==> src/rtl/cache_fill_arbiter.sv <==
// cache_fill_arbiter: arbitrates I-miss, D-miss and D write-through stores onto one memory port and sequences 8-word block fills
module cache_fill_arbiter #(
  parameter int BLOCK_WORDS = 8,
  parameter int MEM_LAT     = 4
) (
  input  logic        clk,
  input  logic        rst,
  input  logic        i_miss,
  input  logic [15:0] i_miss_addr,
  input  logic        d_miss,
  input  logic [15:0] d_miss_addr,
  input  logic        d_wr_req,
  input  logic [15:0] d_wr_addr,
  input  logic [15:0] d_wr_data,
  output logic        d_wr_ack,
  output logic        mem_en,
  output logic        mem_wr,
  output logic [15:0] mem_addr,
  output logic [15:0] mem_wdata,
  input  logic        mem_data_valid,
  input  logic [15:0] mem_rdata,
  output logic [15:0] fill_data,
  output logic [15:0] fill_addr,
  output logic        i_write_data_array,
  output logic        i_write_tag_array,
  output logic        d_write_data_array,
  output logic        d_write_tag_array,
  output logic        busy
);
  // Word addressing assumes a 16-byte block (addr[3:1] = word) and a memory that answers at all
  if (BLOCK_WORDS != 8 || MEM_LAT < 1) begin : g_bad_cfg
    $error("cache_fill_arbiter supports BLOCK_WORDS=8 and MEM_LAT>=1 only");
  end

  typedef enum logic [1:0] {IDLE, I_FILL, D_FILL} state_t;

  state_t      r_state;
  logic        r_last_d;
  logic [3:0]  r_req_cnt;
  logic [3:0]  r_rcv_cnt;
  logic [15:0] r_base;

  logic w_idle, w_fill, w_store, w_issue, w_rcv, w_last, w_gnt_i, w_gnt_d, w_sel_i, w_sel_d;

  assign w_idle  = r_state == IDLE;
  assign w_fill  = !w_idle;
  assign w_sel_i = r_state == I_FILL;
  assign w_sel_d = r_state == D_FILL;
  assign w_store = w_idle && d_wr_req;
  assign w_gnt_i = w_idle && !d_wr_req && i_miss && (!d_miss || r_last_d);
  assign w_gnt_d = w_idle && !d_wr_req && d_miss && (!i_miss || !r_last_d);
  assign w_issue = w_fill && r_req_cnt < 4'(BLOCK_WORDS);
  assign w_rcv   = w_fill && mem_data_valid;
  assign w_last  = w_rcv && r_rcv_cnt == 4'(BLOCK_WORDS - 1);

  assign d_wr_ack           = w_store;
  assign mem_en             = w_store || w_issue;
  assign mem_wr             = w_store;
  assign mem_addr           = w_store ? d_wr_addr : w_issue ? r_base + {12'd0, r_req_cnt[2:0], 1'b0} : 16'd0;
  assign mem_wdata          = w_store ? d_wr_data : 16'd0;
  assign fill_data          = mem_rdata;
  assign fill_addr          = w_rcv ? r_base + {12'd0, r_rcv_cnt[2:0], 1'b0} : 16'd0;
  assign i_write_data_array = w_rcv && w_sel_i;
  assign i_write_tag_array  = w_last && w_sel_i;
  assign d_write_data_array = w_rcv && w_sel_d;
  assign d_write_tag_array  = w_last && w_sel_d;
  assign busy               = w_fill;

  // Grant a miss from IDLE, then count issued and received words until the last word lands
  always_ff @(posedge clk or negedge rst) begin
    if (!rst) begin
      r_state   <= IDLE;
      r_last_d  <= 1'b0;
      r_req_cnt <= 4'd0;
      r_rcv_cnt <= 4'd0;
      r_base    <= 16'd0;
    end else if (w_gnt_i || w_gnt_d) begin
      r_state   <= w_gnt_i ? I_FILL : D_FILL;
      r_last_d  <= w_gnt_d;
      r_base    <= (w_gnt_i ? i_miss_addr : d_miss_addr) & 16'hFFF0;
      r_req_cnt <= 4'd0;
      r_rcv_cnt <= 4'd0;
    end else begin
      if (w_issue) r_req_cnt <= r_req_cnt + 4'd1;
      if (w_rcv) r_rcv_cnt <= r_rcv_cnt + 4'd1;
      if (w_last) r_state <= IDLE;
    end
  end
endmodule

==> config.mk <==
export PLATFORM = asap7
export DESIGN_NAME = cache_fill_arbiter
export DESIGN_NICKNAME = d
export VERILOG_FILES = /design/src/rtl/cache_fill_arbiter.sv
export SDC_FILE = /design/constraint.sdc
export NUM_CORES = 1
export LEC_CHECK = 0
export ABC_AREA = 1
export BUFFER_PORTS_ARGS = -buffer_cell BUFx2_ASAP7_75t_R
export CAP_MARGIN = 20
export CORE_AREA = 1.5 1.5 9.2 10.9
export CORNER = TC
export CTS_BUF_LIST = BUFx4_ASAP7_75t_R BUFx8_ASAP7_75t_R
export DETAILED_ROUTE_END_ITERATION = 12
export DIE_AREA = 0 0 10.7 12.4
export GPL_TIMING_DRIVEN = 0
export PLACE_DENSITY_LB_ADDON = 0.12
export SLEW_MARGIN = 10
export SYNTH_ARGS = -nofsm -noshare
export SYNTH_HDL_FRONTEND = slang
export SYNTH_SLANG_ARGS = --single-unit
==> constraint.sdc <==
# times in ps, capacitances in fF
create_clock -name clk -period 300 [get_ports clk]
set_clock_uncertainty 15 [all_clocks]
set_input_delay 15 -clock clk [delete_from_list [all_inputs] [get_ports clk]]
set_output_delay 15 -clock clk [all_outputs]
set_load 2 [all_outputs]
==> asap7_excerpts/config.mk <==
# Excerpt of asap7/config.mk
# A value set with ?= is a default, which the design's own settings replace.
export DONT_USE_CELLS          = *x1p*_ASAP7* *xp*_ASAP7*
export DONT_USE_CELLS          += SDF* ICG*
export PLACE_DENSITY ?= 0.60
export MIN_ROUTING_LAYER       ?= M2
export MIN_CLK_ROUTING_LAYER   ?= M4
export MAX_ROUTING_LAYER       ?= M7
==> asap7_excerpts/tech.lef <==
# Excerpt of asap7/lef/asap7_tech_1x_201209.lef
LAYER M2
  TYPE ROUTING ;
  DIRECTION HORIZONTAL ;
  WIDTH 0.018 ;
  PITCH 0.045 0.036 ;
END M2
LAYER M3
  TYPE ROUTING ;
  DIRECTION VERTICAL ;
  PITCH 0.036 ;
  WIDTH 0.018 ;
END M3
LAYER M4
  TYPE ROUTING ;
  DIRECTION HORIZONTAL ;
  PITCH 0.048 ;
  WIDTH 0.024 ;
END M4
LAYER M5
  TYPE ROUTING ;
  DIRECTION VERTICAL ;
  PITCH 0.048 ;
  WIDTH 0.024 ;
END M5
LAYER M6
  TYPE ROUTING ;
  DIRECTION HORIZONTAL ;
  PITCH 0.064 ;
  WIDTH 0.032 ;
END M6
LAYER M7
  TYPE ROUTING ;
  DIRECTION VERTICAL ;
  PITCH 0.064 ;
  WIDTH 0.032 ;
  TYPE ROUTING ;
  DIRECTION VERTICAL ;
END M7
# Excerpt of asap7/lef/asap7sc7p5t_28_R_1x_220121a.lef
SITE asap7sc7p5t
  CLASS CORE ;
  SIZE 0.054 BY 0.270 ;
END asap7sc7p5t
==> asap7_excerpts/setRC.tcl <==
# Excerpt of asap7/setRC.tcl
# Resistance in kohm and capacitance in fF, per um of wire. Final timing uses extracted values instead.
set_layer_rc -layer M2 -resistance 4.62311E-02 -capacitance 1.84542E-01
set_layer_rc -layer M3 -resistance 3.63251E-02 -capacitance 1.53955E-01
set_layer_rc -layer M4 -resistance 2.03083E-02 -capacitance 1.89434E-01
set_layer_rc -layer M5 -resistance 1.93005E-02 -capacitance 1.71593E-01
set_layer_rc -layer M6 -resistance 1.18619E-02 -capacitance 1.76146E-01
set_layer_rc -layer M7 -resistance 1.25311E-02 -capacitance 1.47030E-01
set_wire_rc -signal -resistance 3.23151E-02 -capacitance 1.73323E-01
set_wire_rc -clock -resistance 5.13971E-02 -capacitance 1.44549E-01
==> asap7_excerpts/cells.lib <==
/* An excerpt, not the whole library; the values are those that the flow read. Cells: for some kinds
   of gate, the type with the most total area after synthesis of run 1. Some cells of the worst
   setup path after synthesis of run 1 are included. Delay tables are given for some arcs of that
   path. Further tables are examples, with their first few index points only. Units and nominal
   conditions, the same in each file, are given once. Other cells, attributes and tables are
   omitted. */
/* asap7/lib/NLDM/asap7sc7p5t_INVBUF_RVT_TT_nldm_220122.lib.gz */
library (asap7sc7p5t_INVBUF_RVT_TT_nldm_211120) {
  delay_model : table_lookup;
  capacitive_load_unit (1,ff);
  leakage_power_unit : "1pW";
  time_unit : "1ps";
  voltage_unit : "1V";
  nom_temperature : 25;
  nom_voltage : 0.7;
  operating_conditions (PVT_0P7V_25C) {
    process : 1;
    temperature : 25;
    voltage : 0.7;
  }
  lu_table_template (delay_template_7x7_x1) {
    variable_1 : input_net_transition;
    variable_2 : total_output_net_capacitance;
  }
  cell (BUFx2_ASAP7_75t_R) {
    area : 0.0729;
    pin (Y) {
      direction : output;
      function : "A";
      timing () {
        related_pin : "A";
        timing_sense : positive_unate;
        timing_type : combinational;
        cell_rise (delay_template_7x7_x1) {
          index_1 ("5, 10, 20, 40, 80, 160, 320");
          index_2 ("1.44, 2.88, 5.76, 11.52, 23.04, 46.08, 92.16");
          values ( \
            "17.1391, 20.4947, 26.5415, 38.1179, 60.9729, 106.576, 197.685", \
            "18.9382, 22.2233, 28.3809, 39.8884, 62.7182, 108.327, 199.436", \
            "22.2077, 25.515, 31.5351, 43.0399, 65.9169, 111.526, 202.637", \
            "27.6291, 31.04, 37.1229, 48.6769, 71.4952, 117.088, 208.215", \
            "34.9755, 38.488, 44.615, 56.2311, 79.1033, 124.755, 215.846", \
            "44.65, 48.4698, 54.6971, 66.3408, 89.2373, 135.164, 226.117", \
            "56.8816, 61.3067, 67.9985, 79.7046, 102.412, 148.057, 239.265" \
          );
        }
      }
    }
    pin (A) {
      direction : input;
      capacitance : 0.534279;
      rise_capacitance : 0.534279;
      fall_capacitance : 0.53423;
    }
  }
}
/* asap7/lib/NLDM/asap7sc7p5t_OA_RVT_TT_nldm_211120.lib.gz */
library (asap7sc7p5t_OA_RVT_TT_nldm_211120) {
  lu_table_template (delay_template_7x7_x1) {
    variable_1 : input_net_transition;
    variable_2 : total_output_net_capacitance;
  }
  power_lut_template (power_template_7x7_x1) {
    variable_1 : input_transition_time;
    variable_2 : total_output_net_capacitance;
  }
  cell (OAI21x1_ASAP7_75t_R) {
    area : 0.11664;
    leakage_power () {
      value : 140.085;
    }
    pin (Y) {
      direction : output;
      function : "(!A1 * !A2) + (!B)";
      timing () {
        related_pin : "A2";
        timing_sense : negative_unate;
        timing_type : combinational;
        cell_rise (delay_template_7x7_x1) {
          index_1 ("5, 10, 20, 40, 80, 160, 320");
          index_2 ("0.72, 1.44, 2.88, 5.76, 11.52, 23.04, 46.08");
          values ( \
            "10.3322, 13.1683, 18.7966, 29.9517, 52.2451, 96.7766, 185.788", \
            "11.6909, 14.5349, 20.1832, 31.3675, 53.6559, 98.1501, 187.188", \
            "14.1583, 17.2087, 22.8561, 34.0502, 56.3046, 100.952, 189.98", \
            "17.7709, 21.4119, 27.9083, 39.3948, 61.8334, 106.403, 195.057", \
            "22.9054, 27.3503, 35.5232, 49.1045, 72.5953, 117.166, 206.036", \
            "29.9966, 36.0839, 46.4939, 63.1631, 91.4179, 138.746, 228.205", \
            "40.5997, 48.6266, 61.9226, 83.4973, 119.041, 175.968, 270.975" \
          );
        }
      }
      internal_power () {
        related_pin : "B";
        when : "(!A1 * A2)";
        rise_power (power_template_7x7_x1) {
          index_1 ("5, 10, 20");
          index_2 ("0.72, 1.44, 2.88");
          values ( \
            "0.340016, 0.343668, 0.349536", \
            "0.330112, 0.336726, 0.33913", \
            "0.325808, 0.327741, 0.335366" \
          );
        }
      }
    }
    pin (A1) {
      direction : input;
      capacitance : 1.1124;
      rise_capacitance : 1.1124;
      fall_capacitance : 1.09705;
    }
    pin (A2) {
      direction : input;
      capacitance : 0.952497;
      rise_capacitance : 0.952497;
      fall_capacitance : 0.952422;
    }
    pin (B) {
      direction : input;
      capacitance : 1.25069;
      rise_capacitance : 1.24855;
      fall_capacitance : 1.25069;
    }
  }
}
/* asap7/lib/NLDM/asap7sc7p5t_SEQ_RVT_TT_nldm_220123.lib */
library (asap7sc7p5t_SEQ_RVT_TT_nldm_220123) {
  power_lut_template (passive_power_template_7x1) {
    variable_1 : input_transition_time;
  }
  cell (DFFASRHQNx1_ASAP7_75t_R) {
    area : 0.37908;
    leakage_power () {
      value : 288.555;
    }
    pin (QN) {
      direction : output;
      function : "IQN";
    }
    pin (CLK) {
      direction : input;
      capacitance : 0.462899;
      rise_capacitance : 0.462899;
      fall_capacitance : 0.461096;
      internal_power () {
        when : "(!D * !RESETN * !SETN * !QN)";
        rise_power (passive_power_template_7x1) {
          index_1 ("5, 10");
          values ( \
            "0.267014, 0.264108" \
          );
        }
      }
    }
    pin (D) {
      direction : input;
      capacitance : 0.561679;
      rise_capacitance : 0.561679;
      fall_capacitance : 0.558755;
    }
    pin (RESETN) {
      direction : input;
      capacitance : 0.73979;
      rise_capacitance : 0.73979;
      fall_capacitance : 0.737324;
    }
    pin (SETN) {
      direction : input;
      capacitance : 1.07945;
      rise_capacitance : 1.07724;
      fall_capacitance : 1.07945;
    }
    ff (IQN,IQNN) {
      clear : "!SETN";
      clocked_on : "CLK";
      next_state : "!D";
      preset : "!RESETN";
    }
  }
}
/* asap7/lib/NLDM/asap7sc7p5t_SIMPLE_RVT_TT_nldm_211120.lib.gz */
library (asap7sc7p5t_SIMPLE_RVT_TT_nldm_211120) {
  lu_table_template (delay_template_7x7_x1) {
    variable_1 : input_net_transition;
    variable_2 : total_output_net_capacitance;
  }
  cell (NAND2x1_ASAP7_75t_R) {
    area : 0.08748;
    leakage_power () {
      value : 91.2355;
    }
    pin (Y) {
      direction : output;
      function : "(!A) + (!B)";
    }
    pin (A) {
      direction : input;
      capacitance : 0.990183;
      rise_capacitance : 0.990183;
      fall_capacitance : 0.953971;
    }
    pin (B) {
      direction : input;
      capacitance : 0.990331;
      rise_capacitance : 0.988843;
      fall_capacitance : 0.990331;
    }
  }
  cell (NOR2x1_ASAP7_75t_R) {
    area : 0.08748;
    pin (Y) {
      direction : output;
      function : "(!A * !B)";
      timing () {
        related_pin : "A";
        timing_sense : negative_unate;
        timing_type : combinational;
        cell_fall (delay_template_7x7_x1) {
          index_1 ("5, 10, 20, 40, 80, 160, 320");
          index_2 ("0.72, 1.44, 2.88, 5.76, 11.52, 23.04, 46.08");
          values ( \
            "8.83461, 11.2902, 16.0554, 25.5098, 44.2262, 81.657, 156.35", \
            "10.4794, 12.9493, 17.715, 27.2421, 45.9406, 83.2895, 157.99", \
            "13.661, 16.4268, 21.2972, 30.6636, 49.3392, 86.7716, 161.498", \
            "18.1092, 21.9899, 28.065, 37.7846, 56.781, 93.8669, 168.34", \
            "24.4864, 29.4085, 37.7984, 50.833, 71.2877, 108.57, 182.611", \
            "33.0952, 39.8485, 51.2644, 69.1063, 96.1583, 137.733, 211.773", \
            "45.3213, 54.3711, 69.6452, 93.8672, 130.264, 186.34, 269.013" \
          );
        }
      }
    }
    pin (A) {
      direction : input;
      capacitance : 1.00136;
      rise_capacitance : 0.963743;
      fall_capacitance : 1.00136;
    }
    pin (B) {
      direction : input;
      capacitance : 1.01718;
      rise_capacitance : 1.01718;
      fall_capacitance : 1.01471;
    }
  }
}
The excerpt's cells in the synthesized netlist of run 1
{"lib_cell": "DFFASRHQNx1", "count": 23, "area_um2": 8.719}
{"lib_cell": "OAI21x1", "count": 30, "area_um2": 3.499}
{"lib_cell": "NAND2x1", "count": 32, "area_um2": 2.799}
{"lib_cell": "BUFx2", "count": 27, "area_um2": 1.968}
{"lib_cell": "NOR2x1", "count": 21, "area_um2": 1.837}
{"lib_cell": "types not in the excerpt (17)", "count": 134, "area_um2": 11.868}
{"lib_cell": "all cells", "count": 267, "area_um2": 30.691}

Slew, load and delay along the worst setup path after synthesis of run 1
OpenSTA, ideal clock, no wires.
{"block": "synth_path_start", "kind": "register to register", "launch_clock_arrival_ps": 0.0}
{"lib_cell": "DFFASRHQNx1", "pins": "CLK->QN", "edge_in_out": "rise->rise", "input_transition_ps": 0.0, "fanout": 3, "output_load_fF": 2.83, "cell_delay_ps": 63.0}
{"lib_cell": "INVx1", "pins": "A->Y", "edge_in_out": "rise->fall", "input_transition_ps": 38.9, "fanout": 2, "output_load_fF": 2.06, "cell_delay_ps": 20.4}
{"lib_cell": "OAI21x1", "pins": "A1->Y", "edge_in_out": "fall->rise", "input_transition_ps": 22.8, "fanout": 4, "output_load_fF": 3.87, "cell_delay_ps": 28.5}
{"lib_cell": "BUFx2", "pins": "A->Y", "edge_in_out": "rise->rise", "input_transition_ps": 42.0, "fanout": 10, "output_load_fF": 10.98, "cell_delay_ps": 48.0}
{"lib_cell": "NOR2x1", "pins": "A->Y", "edge_in_out": "rise->fall", "input_transition_ps": 51.7, "fanout": 2, "output_load_fF": 1.57, "cell_delay_ps": 24.8}
{"lib_cell": "OAI21x1", "pins": "A2->Y", "edge_in_out": "fall->rise", "input_transition_ps": 25.5, "fanout": 1, "output_load_fF": 0.56, "cell_delay_ps": 14.4}
{"block": "synth_capture", "arrival_ps": 199.1, "required_ps": 256.4, "setup_slack_ps": 57.3}

==> impl_metrics.csv, run 1 <==
group,metric,value,unit
global_route,grt_usage,7.884,%
sta,hold_viol,3,
detailed_routing,drt_iter0_drc,33,
power_and_ir_drop,peakVddDrop,4.190,mV
floorplanning,core,70.39,um^2
layout,fin_nets,571,
setup_path,cp_data_arrival_time,274,ps
detailed_routing,maxUsedRoutingLayer,"M5",
setup_path,startpoint_type,"register",
yosys,ys_seq_area_share,28.41,%
yosys,synth_most_common_cell,"INVx1",
detailed_routing,antenna_left,0,
sta,max_freq,3286,MHz
outcome,status,"finished, violations left",
setup_path,worst_path_most_repeated_cell,"BUFx6f",
sta,finalSetupViolCount,11,
floorplanning,core.rowCount,34,
clock_network,clk_latency,53,ps
placed_design,dpl.hpwl,727.9,um
layout,area_growth,58.57,%
yosys,synth-compound-area-share,20.05,%
detailed_routing,m4WireLength,93,um
layout,drive_gt1_share,53.10,%
setup_path,slowest_stage,"DFFASRHQNx1",
detailed_routing,wl_m3,403,um
sta,fin_crit,304.3,ps
placed_design,port_buffers,132,
yosys,synth.distinct_cells,22,
clock_network,cts_tree,"done",
floorplanning,start_util,43.60,%
clock_network,root_buffer,"BUFx4",
sta,rsz0062_at_grt,"true",
floorplanning,die_h,12.40,um
detailed_routing,drt-m2-wl,325,um
detailed_routing,viasPerCell,5.442,
setup_path,worstSetupPathType,"register to output port",
layout,diodes,0,
clock_network,cts.clk_slew.worst_paths,25,ps
detailed_routing,wl,894,um
sta,tightest_slew,101.9,ps
global_route,grt_overflow,0,
yosys,yosys.area_share.simple,34.01,%
yosys,ys_top_cells_by_area,"DFFASRHQNx1 28%, OAI21x1 11%, NAND2x1 9.1%, NAND3x1 7.8%, INVx1 7.4%",
floorplanning,ioPinCount,158,
yosys,synth_top_cell_area_share,28.41,%
yosys,avgSynthCellArea,0.1149,um^2
sta,fin_ws,-4.284,ps
yosys,synth_adder_area_share,0,%
clock_network,htree_num_levels,1,
placed_design,dp_slack,33.70,ps
global_route,grt_pass1_wl,1356,um
job,maxCapViolations,0,
yosys,syn_area,30.69,um^2
sta,final_max_slew_viol_count,0,
clock_network,cts_buffers,3,
layout,fin_util,69.14,%
setup_path,cp_max_fo,6,
sta,tns,-33.38,ps
placed_design,place_area,43.26,um^2
yosys,netlist_instances,267,
sta,holdWs,-0.7585,ps
min_path,holdCritPathClass,"primary input to register",
setup_path,end_kind,"output port",
yosys,yosys.area.top_type,"DFFASRHQNx1",
placed_design,routabilityCongestion,0.5445,
sta,maxSlewHeadroom,68.16,%
yosys,synth_flop_cell,"DFFASRHQNx1",
power_and_ir_drop,powerDensity,17310,nW/um^2
yosys,async_flop_share,100.0,%
floorplanning,die_w,10.70,um
global_route,grt_max_degree,24,
outcome,violations,"negative hold slack, negative setup slack",
yosys,synth_seq_cells,23,
yosys,synthXorXnorAreaFrac,0,%
global_route,grt_pass1_vias,2944,
detailed_routing,firstDrtPassIters,4,
yosys,ys_warn_count,1,
yosys,synth_common_cells,"52 x INVx1, 32 x NAND2x1, 30 x OAI21x1",
sta,timing.final.crit_share,101.4,%
setup_path,critPathMaxStageDelay,63,ps
detailed_routing,routedWlPerCell,1.620,um
layout,final_area,48.67,um^2
clock_network,cts_sinks,23,
power_and_ir_drop,p_leak,38.65,nW
yosys,synth_comb_area_leader,"simple AND/OR/NAND/NOR gates",
detailed_routing,vias,3004,
clock_network,cts_buffer_depth,2,
detailed_routing,drc,0,
setup_path,path_cells,"BUFx6f, NAND2x2, BUFx6f, NOR2x2, BUFx6f, AO32x1, BUFx3",
floorplanning,die_area,132.7,um^2
setup_path,cp_data_required_time,270,ps
==> flip-flops by register name (all words and copies together) (netlist names) <==
name       count
r_last_d       1
r_rcv_cnt      4
r_state        2
r_base        12
r_req_cnt      4
==> logic make-up after synthesis <==
kind of cell	after synthesis
other	2
flip-flops	23
buffers and inverters	87
AND/OR/NAND/NOR	102
AO/OA/AOI/OAI	53
==> critical path, delay by kind of cell, from the launching register on <==
family,cells,cell delay [ps]
compound gates,1,30
buf+inv,4,92
simple gates,2,33
flops,1,63
==> routing by layer <==
metal | up-vias | track usage, %
M6 | 0 | 0
M5 | 0 | 3.375
M3 | 235 | 16.01
M4 | 70 | 2.439
M1 | 1225 | -
M7 | - | 0
M2 | 1474 | 16.60
==> repair_timing <==
action,4_1_cts,5_1_grt
gates resized for setup,20,3
cloned,1,2
setup buffers,8,1
hold endpoints to repair,38,0
setup endpoints to repair,41,32
hold buffers,47,0
pin swaps,11,5
==> cell type report <==
type	count	area, um^2
Buffer	34	3.208
Clock buffer	4	0.4082
Fill cell	433	21.72
Inverter	53	2.362
Multi-Input combinational cell	156	16.68
Sequential cell	23	8.719
Tap cell	68	1.983
Tie cell	24	1.050
Timing Repair Buffer	190	14.26
==> where the power goes <==
group	internal, mW	total (mW)	switching (mW)
Sequential	0.151	0.188	0.0371
Clock	0.0241	0.0519	0.0278
Combinational	0.286	0.602	0.316
Total	0.461	0.843	0.381
==> cells in the final DEF (no fill, tap or decap) <==
cell type | Yosys | final
BUFx2 | 27 | 194
INVx1 | 52 | 52
NAND2x1 | 32 | 32
OAI21x1 | 30 | 30
DFFASRHQNx1 | 23 | 23
TIEHIx1 | 1 | 23
NOR2x1 | 21 | 22
AND2x2 | 22 | 22
BUFx3 | 3 | 19
NAND3x1 | 15 | 15
AO32x1 | 14 | 14
BUFx6f | 3 | 8
AND3x1 | 5 | 5
AOI21x1 | 5 | 5
NAND2x2 | 4 | 4
BUFx4 | 0 | 4
AO21x1 | 3 | 3
NOR2x2 | 2 | 2
BUFx4f | 0 | 2
INVx4 | 1 | 1
BUFx12f | 1 | 1
NOR3x1 | 1 | 1
AOI211x1 | 1 | 1
TIELOx1 | 1 | 1
==> worst paths after layout <==
kind	depth (start not counted)	slack, ps	start	endpoint
max	7	-4	r_state[0]	mem_addr[6]
min	5	-0.8	d_miss	r_last_d
max reg2reg	9	10	r_state[1]	r_base[7]
min reg2reg	1	48	r_last_d	r_last_d
max in group asynchronous	4	241	rst	r_rcv_cnt[3]
min in group asynchronous	4	4	rst	r_base[4]
==> stage by stage <==
step | power, mW | hold WS (ps) | std cells
3_3_place_gp | 0.7023 | 19.34 | 489
4_1_cts | 0.8359 | 0.1457 | 549
2_1_floorplan | 0.5696 | -21.16 | 289
3_5_place_dp | 0.7066 | 19.32 | 489
6_report | 0.8426 | -0.7585 | 552
5_1_grt | 0.8761 | 1.199 | 552
No activity file was read; power rests on OpenSTA's default activity.
==> run 2, diff against run 1 <==
- ABC_AREA: 1 -> unset
- CORE_AREA: 1.5 1.5 9.2 10.9 -> 1.5 1.5 8.7 10.3
- DIE_AREA: 0 0 10.7 12.4 -> 0 0 10.2 11.8
- GPL_ROUTABILITY_DRIVEN: unset -> 0
==> run 2 against run 1 <==
  * The flow now finishes without violations
  * Worst setup slack improved by 12 ps
  * Non-clock buffer count decreased by 26
  * Cell count decreased by 16%
  * Sequential share of layout area increased by 3.5 points
  * Die area decreased by 9.3%
  * Register-to-register slack about the same
  * Core utilization decreased by 3.7 points
  * Clock power about the same
  * Synthesized cell count decreased by 23%
  * Wire length decreased by 6.0%
  * Largest power group unchanged
==> impl_metrics.csv, run 2 <==
group,metric,value,unit
detailed_routing,drc,0,
sta,timing.final.crit_share,97.58,%
sta,finalSetupViolCount,0,
layout,layout_commonest_cell,"BUFx2",
clock_network,cts_buffers,3,
sta,fin_crit,292.7,ps
global_route,grt_overflow,0,
detailed_routing,drt_iter0_drc,38,
power_and_ir_drop,power_frac_seq,26.8,%
layout,largest_registers,"r_base (12), r_rcv_cnt (4), r_req_cnt (4)",
floorplanning,die_h,11.80,um
outcome,status,"finished clean",
setup_path,ff2ff_path_depth,7,
sta,holdWs,1.482,ps
floorplanning,core,62.05,um^2
setup_path,reg2reg_slack,9,ps
yosys,synth_most_common_cell,"AND2x2",
sta,tightest_slew,108.7,ps
layout,fin_nets,484,
sta,max_freq,3416,MHz
yosys,syn_area,24.93,um^2
setup_path,cp_data_arrival_time,263,ps
power_and_ir_drop,internal_power,0.4458,mW
detailed_routing,wl,840,um
min_path,hold_depth,4,
detailed_routing,viasPerCell,5.844,
placed_design,dpl.cell_count,422,
yosys,async_flop_share,100.0,%
yosys,ys_seq_area_share,34.97,%
layout,layout_common_cells,"186 x BUFx2, 35 x AND2x2, 23 x DFFASRHQNx1, 23 x TIEHIx1, 22 x INVx1",
sta,hold_viol,0,
detailed_routing,m4WireLength,122,um
clock_network,clk_latency,54,ps
power_and_ir_drop,switching_power,0.2923,mW
layout,largest_register_ffs,12,
setup_path,startpoint_type,"register",
placed_design,port_buffers,131,
global_route,grt_usage,8.190,%
min_path,min_to,"r_last_d",
yosys,ys_warn_count,1,
sta,tns,0,ps
yosys,synth.distinct_cells,25,
setup_path,critPathTopFamily,"flip-flops",
clock_network,cts_sinks,23,
clock_network,cts_tree,"done",
detailed_routing,routedWlPerCell,1.822,um
floorplanning,die_w,10.20,um
detailed_routing,antenna_left,0,
placed_design,dp_slack,22.51,ps
sta,fin_ws,7.252,ps
power_and_ir_drop,p_leak,33.47,nW
min_path,holdCritPathClass,"primary input to register",
clock_network,root_buffer,"BUFx4",
setup_path,r2r-end,"r_base[15]",
detailed_routing,firstDrtPassIters,4,
layout,area_growth,62.92,%
setup_path,cp_max_fo,10,
setup_path,critPathMaxStageDelay,81,ps
sta,rsz0062_at_grt,"false",
detailed_routing,drt-m2-wl,262,um
power_and_ir_drop,powerDensity,18170,nW/um^2
floorplanning,core.rowCount,32,
setup_path,worstSetupPathType,"register to output port",
detailed_routing,wl_m3,379,um
layout,drive_gt1_share,64.74,%
setup_path,path_cells,"AND3x4, BUFx4f, AO32x1, BUFx2",
clock_network,htree_num_levels,1,
floorplanning,ioPinCount,158,
power_and_ir_drop,comb_power_share,66.1,%
yosys,synth_common_cells,"35 x AND2x2, 28 x BUFx2, 23 x DFFASRHQNx1",
layout,regMostFlops,"r_base",
clock_network,cts.clk_slew.worst_paths,26,ps
job,maxCapViolations,0,
setup_path,slowest_stage,"DFFASRHQNx1",
sta,maxSlewHeadroom,66.04,%
global_route,grt_max_degree,24,
layout,fin_util,65.46,%
placed_design,dpl.hpwl,697.8,um
setup_path,end_kind,"output port",
layout,instances_no_fill,461,
sta,final_max_slew_viol_count,0,
yosys,yosys.area.top_type,"DFFASRHQNx1",
setup_path,r2r_start,"r_state[0]",
power_and_ir_drop,clockPowerShare,7.1,%
yosys,synth_seq_cells,23,
clock_network,cts_buffer_depth,2,
yosys,synth_flop_cell,"DFFASRHQNx1",
global_route,grt_pass1_vias,2574,
floorplanning,die_area,120.4,um^2
setup_path,path_buf_inv,2,
detailed_routing,vias,2694,
layout,diodes,0,
yosys,synth_top_cell_area_share,34.97,%
global_route,grt_pass1_wl,1244,um
power_and_ir_drop,peakVddDrop,3.775,mV
detailed_routing,maxUsedRoutingLayer,"M5",
power_and_ir_drop,switching_share,39.60,%
yosys,avgSynthCellArea,0.1216,um^2
floorplanning,start_util,40.18,%
yosys,netlist_instances,205,
setup_path,cp_data_required_time,270,ps
yosys,ys_top_cells_by_area,"DFFASRHQNx1 35%, AND2x2 12%, BUFx2 8.2%, AND3x1 7.4%, OA22x2 7.0%",
min_path,hp-start,"d_miss",
run 2: layer usage:
layer	up-vias	track usage, %
M1	1041	-
M2	1332	16.35
M3	245	16.37
M4	76	3.237
M5	0	4.201
M6	0	0
M7	-	0
run 2: power by group through the flow:
stage	clock (mW)	sequential, mW	combinational (mW)
2_1_floorplan	0	0.197	0.315
3_3_place_gp	0	0.202	0.451
3_5_place_dp	0	0.202	0.454
4_1_cts	0.0531	0.198	0.487
5_1_grt	0.0557	0.202	0.512
6_report	0.0521	0.198	0.488
run 2: cell type report:
| cell class | count | area [um^2] |
|---|---|---|
| buffer | 32 | 2.654 |
| clock buffer | 4 | 0.4082 |
| fill | 383 | 21.43 |
| inverter | 23 | 1.021 |
| multi-input combinational | 125 | 12.71 |
| sequential | 23 | 8.719 |
| tap | 64 | 1.866 |
| tie | 24 | 1.050 |
| timing repair buffer | 166 | 12.19 |
run 2: cells by family after synthesis:
logic type      Yosys count  synth area share [%]
simple gates             71                 25.50
buf+inv                  55                 14.15
compound gates           51                 23.10
flops                    23                 34.97
xor+xnor                  3                 1.930
other cells               2                0.3509
run 2: repair_timing:
item | 4_1_cts | 5_1_grt
gates cloned | 0 | 0
resized for setup | 2 | 5
setup buffers | 5 | 1
hold buffers | 29 | 0
hold endpoints to repair | 38 | 0
setup endpoints to repair | 44 | 18
pin swaps | 1 | 1
run 2: stage by stage:
| stage | area, um^2 | total power, mW |
|---|---|---|
| final | 40.62 | 0.7381 |
| after global routing | 40.62 | 0.7691 |
| after CTS | 40.39 | 0.7380 |
| after detailed placement | 37.31 | 0.6560 |
| after global placement | 37.31 | 0.6529 |
| after floorplan | 25.89 | 0.5115 |
run 2: worst register-to-register path: cells and delay by family (launching register included):
family	cells	stage delay (ps)
buffers and inverters	3	75
AOI/OAI and AO/OA	1	25
DFF	1	80
and+or+nand+nor	3	93
run 2: worst max path at each step:
stage | from | end | slack [ps] | depth (start not counted)
after floorplan | r_state[1] | r_base[10] | 44 | 6
after global placement | r_state[1] | r_base[12] | 23 | 6
after detailed placement | r_state[1] | r_base[12] | 23 | 6
after CTS | r_state[1] | mem_addr[14] | 1 | 4
after global routing | r_state[1] | mem_wdata[8] | 0.7 | 4
final | r_state[1] | mem_addr[14] | 7 | 4
==> run 3, diff against run 2 <==
- GPL_TIMING_DRIVEN: 0 -> unset
- clock period: 300 -> 290 ps (I/O delays scaled with it)
==> run 3 against run 2 <==
  * Flip-flop and latch count stayed put
  * Core utilization is 4.8 points lower
  * Wire length is 8.0% lower
  * Count of clock-buffer cells in the layout stayed put
  * Register-to-register slack better by 2 ps
  * Critical path depth is 1 higher
==> impl_metrics.csv, run 3 (synthesis results as in run 2) <==
group,metric,value,unit
layout,largest_register_ffs,12,
layout,regMostFlops,"r_base",
layout,drive_gt1_share,60.85,%
setup_path,cp_max_fo,18,
floorplanning,start_util,40.18,%
layout,layout_common_cells,"143 x BUFx2, 35 x AND2x2, 23 x DFFASRHQNx1, 23 x TIEHIx1, 22 x INVx1",
power_and_ir_drop,powerDensity,20440,nW/um^2
clock_network,cts.clk_slew.worst_paths,25,ps
sta,tns,0,ps
global_route,use_m3,13.86,%
outcome,status,"finished clean",
sta,hold_viol,0,
floorplanning,core.rowCount,32,
layout,layout_commonest_cell,"BUFx2",
clock_network,cts_sinks,23,
global_route,top_usage_layer,"M2",
job,maxCapViolations,0,
clock_network,root_buffer,"BUFx4",
detailed_routing,vias,2484,
clock_network,cts_tree,"done",
layout,fin_nets,442,
placed_design,dpl.hpwl,589.9,um
setup_path,startpoint_type,"register",
power_and_ir_drop,switching_share,39.04,%
sta,finalSetupViolCount,0,
setup_path,worstSetupPathType,"register to output port",
global_route,grt_usage,7.278,%
floorplanning,core,62.05,um^2
detailed_routing,routedWlPerCell,1.845,um
floorplanning,die_h,11.80,um
setup_path,cp_data_required_time,261,ps
sta,max_freq,3527,MHz
sta,tightest_slew,106.1,ps
clock_network,htree_num_levels,1,
power_and_ir_drop,total_power,0.7692,mW
layout,diodes,0,
global_route,grt_overflow,0,
sta,fin_crit,283.5,ps
global_route,grt_max_degree,36,
setup_path,cp_data_arrival_time,254,ps
sta,final_max_slew_viol_count,0,
sta,maxSlewHeadroom,66.84,%
global_route,m4_usage,2.101,%
floorplanning,die_area,120.4,um^2
power_and_ir_drop,clockPowerShare,7.0,%
placed_design,dpl.cell_count,383,
placed_design,port_buffers,116,
layout,area_growth,50.93,%
clock_network,cts_buffers,3,
power_and_ir_drop,power_frac_seq,25.7,%
power_and_ir_drop,peakVddDrop,4.690,mV
clock_network,cts_buffer_depth,2,
floorplanning,die_w,10.20,um
detailed_routing,viasPerCell,5.928,
min_path,holdCritPathClass,"primary input to register",
setup_path,path_cells,"BUFx3, AND3x4, BUFx12f, AO32x1, BUFx2",
floorplanning,ioPinCount,158,
global_route,grtUsagem2,15.99,%
power_and_ir_drop,comb_power_share,67.2,%
setup_path,critPathTopFamily,"buffers and inverters",
global_route,grt_pass1_wl,1108,um
sta,timing.final.crit_share,97.75,%
setup_path,path_buf_inv,3,
global_route,grt_pass1_vias,2327,
detailed_routing,drc,0,
detailed_routing,drt_iter0_drc,58,
power_and_ir_drop,p_leak,30.34,nW
setup_path,end_kind,"output port",
layout,instances_no_fill,419,
clock_network,clk_latency,53,ps
layout,largest_registers,"r_base (12), r_rcv_cnt (4), r_req_cnt (4)",
setup_path,critPathMaxStageDelay,64,ps
detailed_routing,wl,773,um
power_and_ir_drop,switching_power,0.3003,mW
detailed_routing,antenna_left,0,
power_and_ir_drop,internal_power,0.4689,mW
detailed_routing,firstDrtPassIters,3,
setup_path,slowest_stage,"DFFASRHQNx1",
-- run 3: power groups by stage --
stage	registers (mW)	logic, mW	clock network, mW
detailed placement	0.204	0.463	0
finish	0.198	0.517	0.0542
CTS	0.198	0.505	0.0550
global route	0.201	0.541	0.0574
floorplan	0.204	0.325	0
global placement	0.203	0.461	0
-- run 3: worst register-to-register path: cells and delay by family (launching register included) --
| kind | cells | stage delay [ps] |
|---|---|---|
| buffers and inverters | 1 | 17 |
| flip-flops | 1 | 74 |
| AO/OA/AOI/OAI | 2 | 58 |
| AND/OR/NAND/NOR | 2 | 100 |
-- run 3: stage by stage --
stage	hold WS, ps	util, %	worst slack, ps	area [um^2]
2_1_floorplan	-21.66	-	34.05	25.89
3_3_place_gp	14.04	55.55	32.22	34.47
3_5_place_dp	14.04	55.55	31.54	34.47
4_1_cts	0.8475	59.77	1.137	37.09
5_1_grt	1.154	60.64	-1.191	37.63
6_report	0.7796	60.64	6.511	37.63
-- run 3: area by class of cell --
| type | instances | area [um^2] |
|---|---|---|
| Fill cell | 391 | 24.42 |
| Multi-Input combinational cell | 125 | 12.73 |
| Timing Repair Buffer | 156 | 11.82 |
| Sequential cell | 23 | 8.719 |
| Tap cell | 64 | 1.866 |
| Tie cell | 24 | 1.050 |
| Inverter | 23 | 1.035 |
| Clock buffer | 4 | 0.4082 |
-- run 3: metal layers --
layer	part of all wire [%]	wire [um]	vias up
M1	-	-	957
M2	35	269	1240
M3	43	332	201
M4	13	100	84
M5	9.2	71	2
M6	0	0	0
M7	0	0	-
-- run 3: path summary, 6_finish.rpt --
check | from | end | slack [ps] | cells past startpoint
max | r_state[0] | mem_addr[2] | 7 | 5
min | d_miss | r_state[1] | 0.8 | 4
max reg2reg | r_last_d | r_base[13] | 12 | 5
min reg2reg | r_rcv_cnt[0] | r_rcv_cnt[0] | 54 | 1
max in group asynchronous | rst | r_last_d | 230 | 4
min in group asynchronous | rst | r_base[13] | 3 | 4
-- run 3: what timing repair did --
| item | 4_1_cts | 5_1_grt |
|---|---|---|
| hold endpoints to repair | 37 | 0 |
| endpoints found under the setup margin | 32 | 50 |
| gates cloned | 0 | 1 |
| hold buffers | 28 | 0 |
| setup buffers | 2 | 1 |
| pin swaps | 0 | 1 |
| gates resized for setup | 0 | 10 |
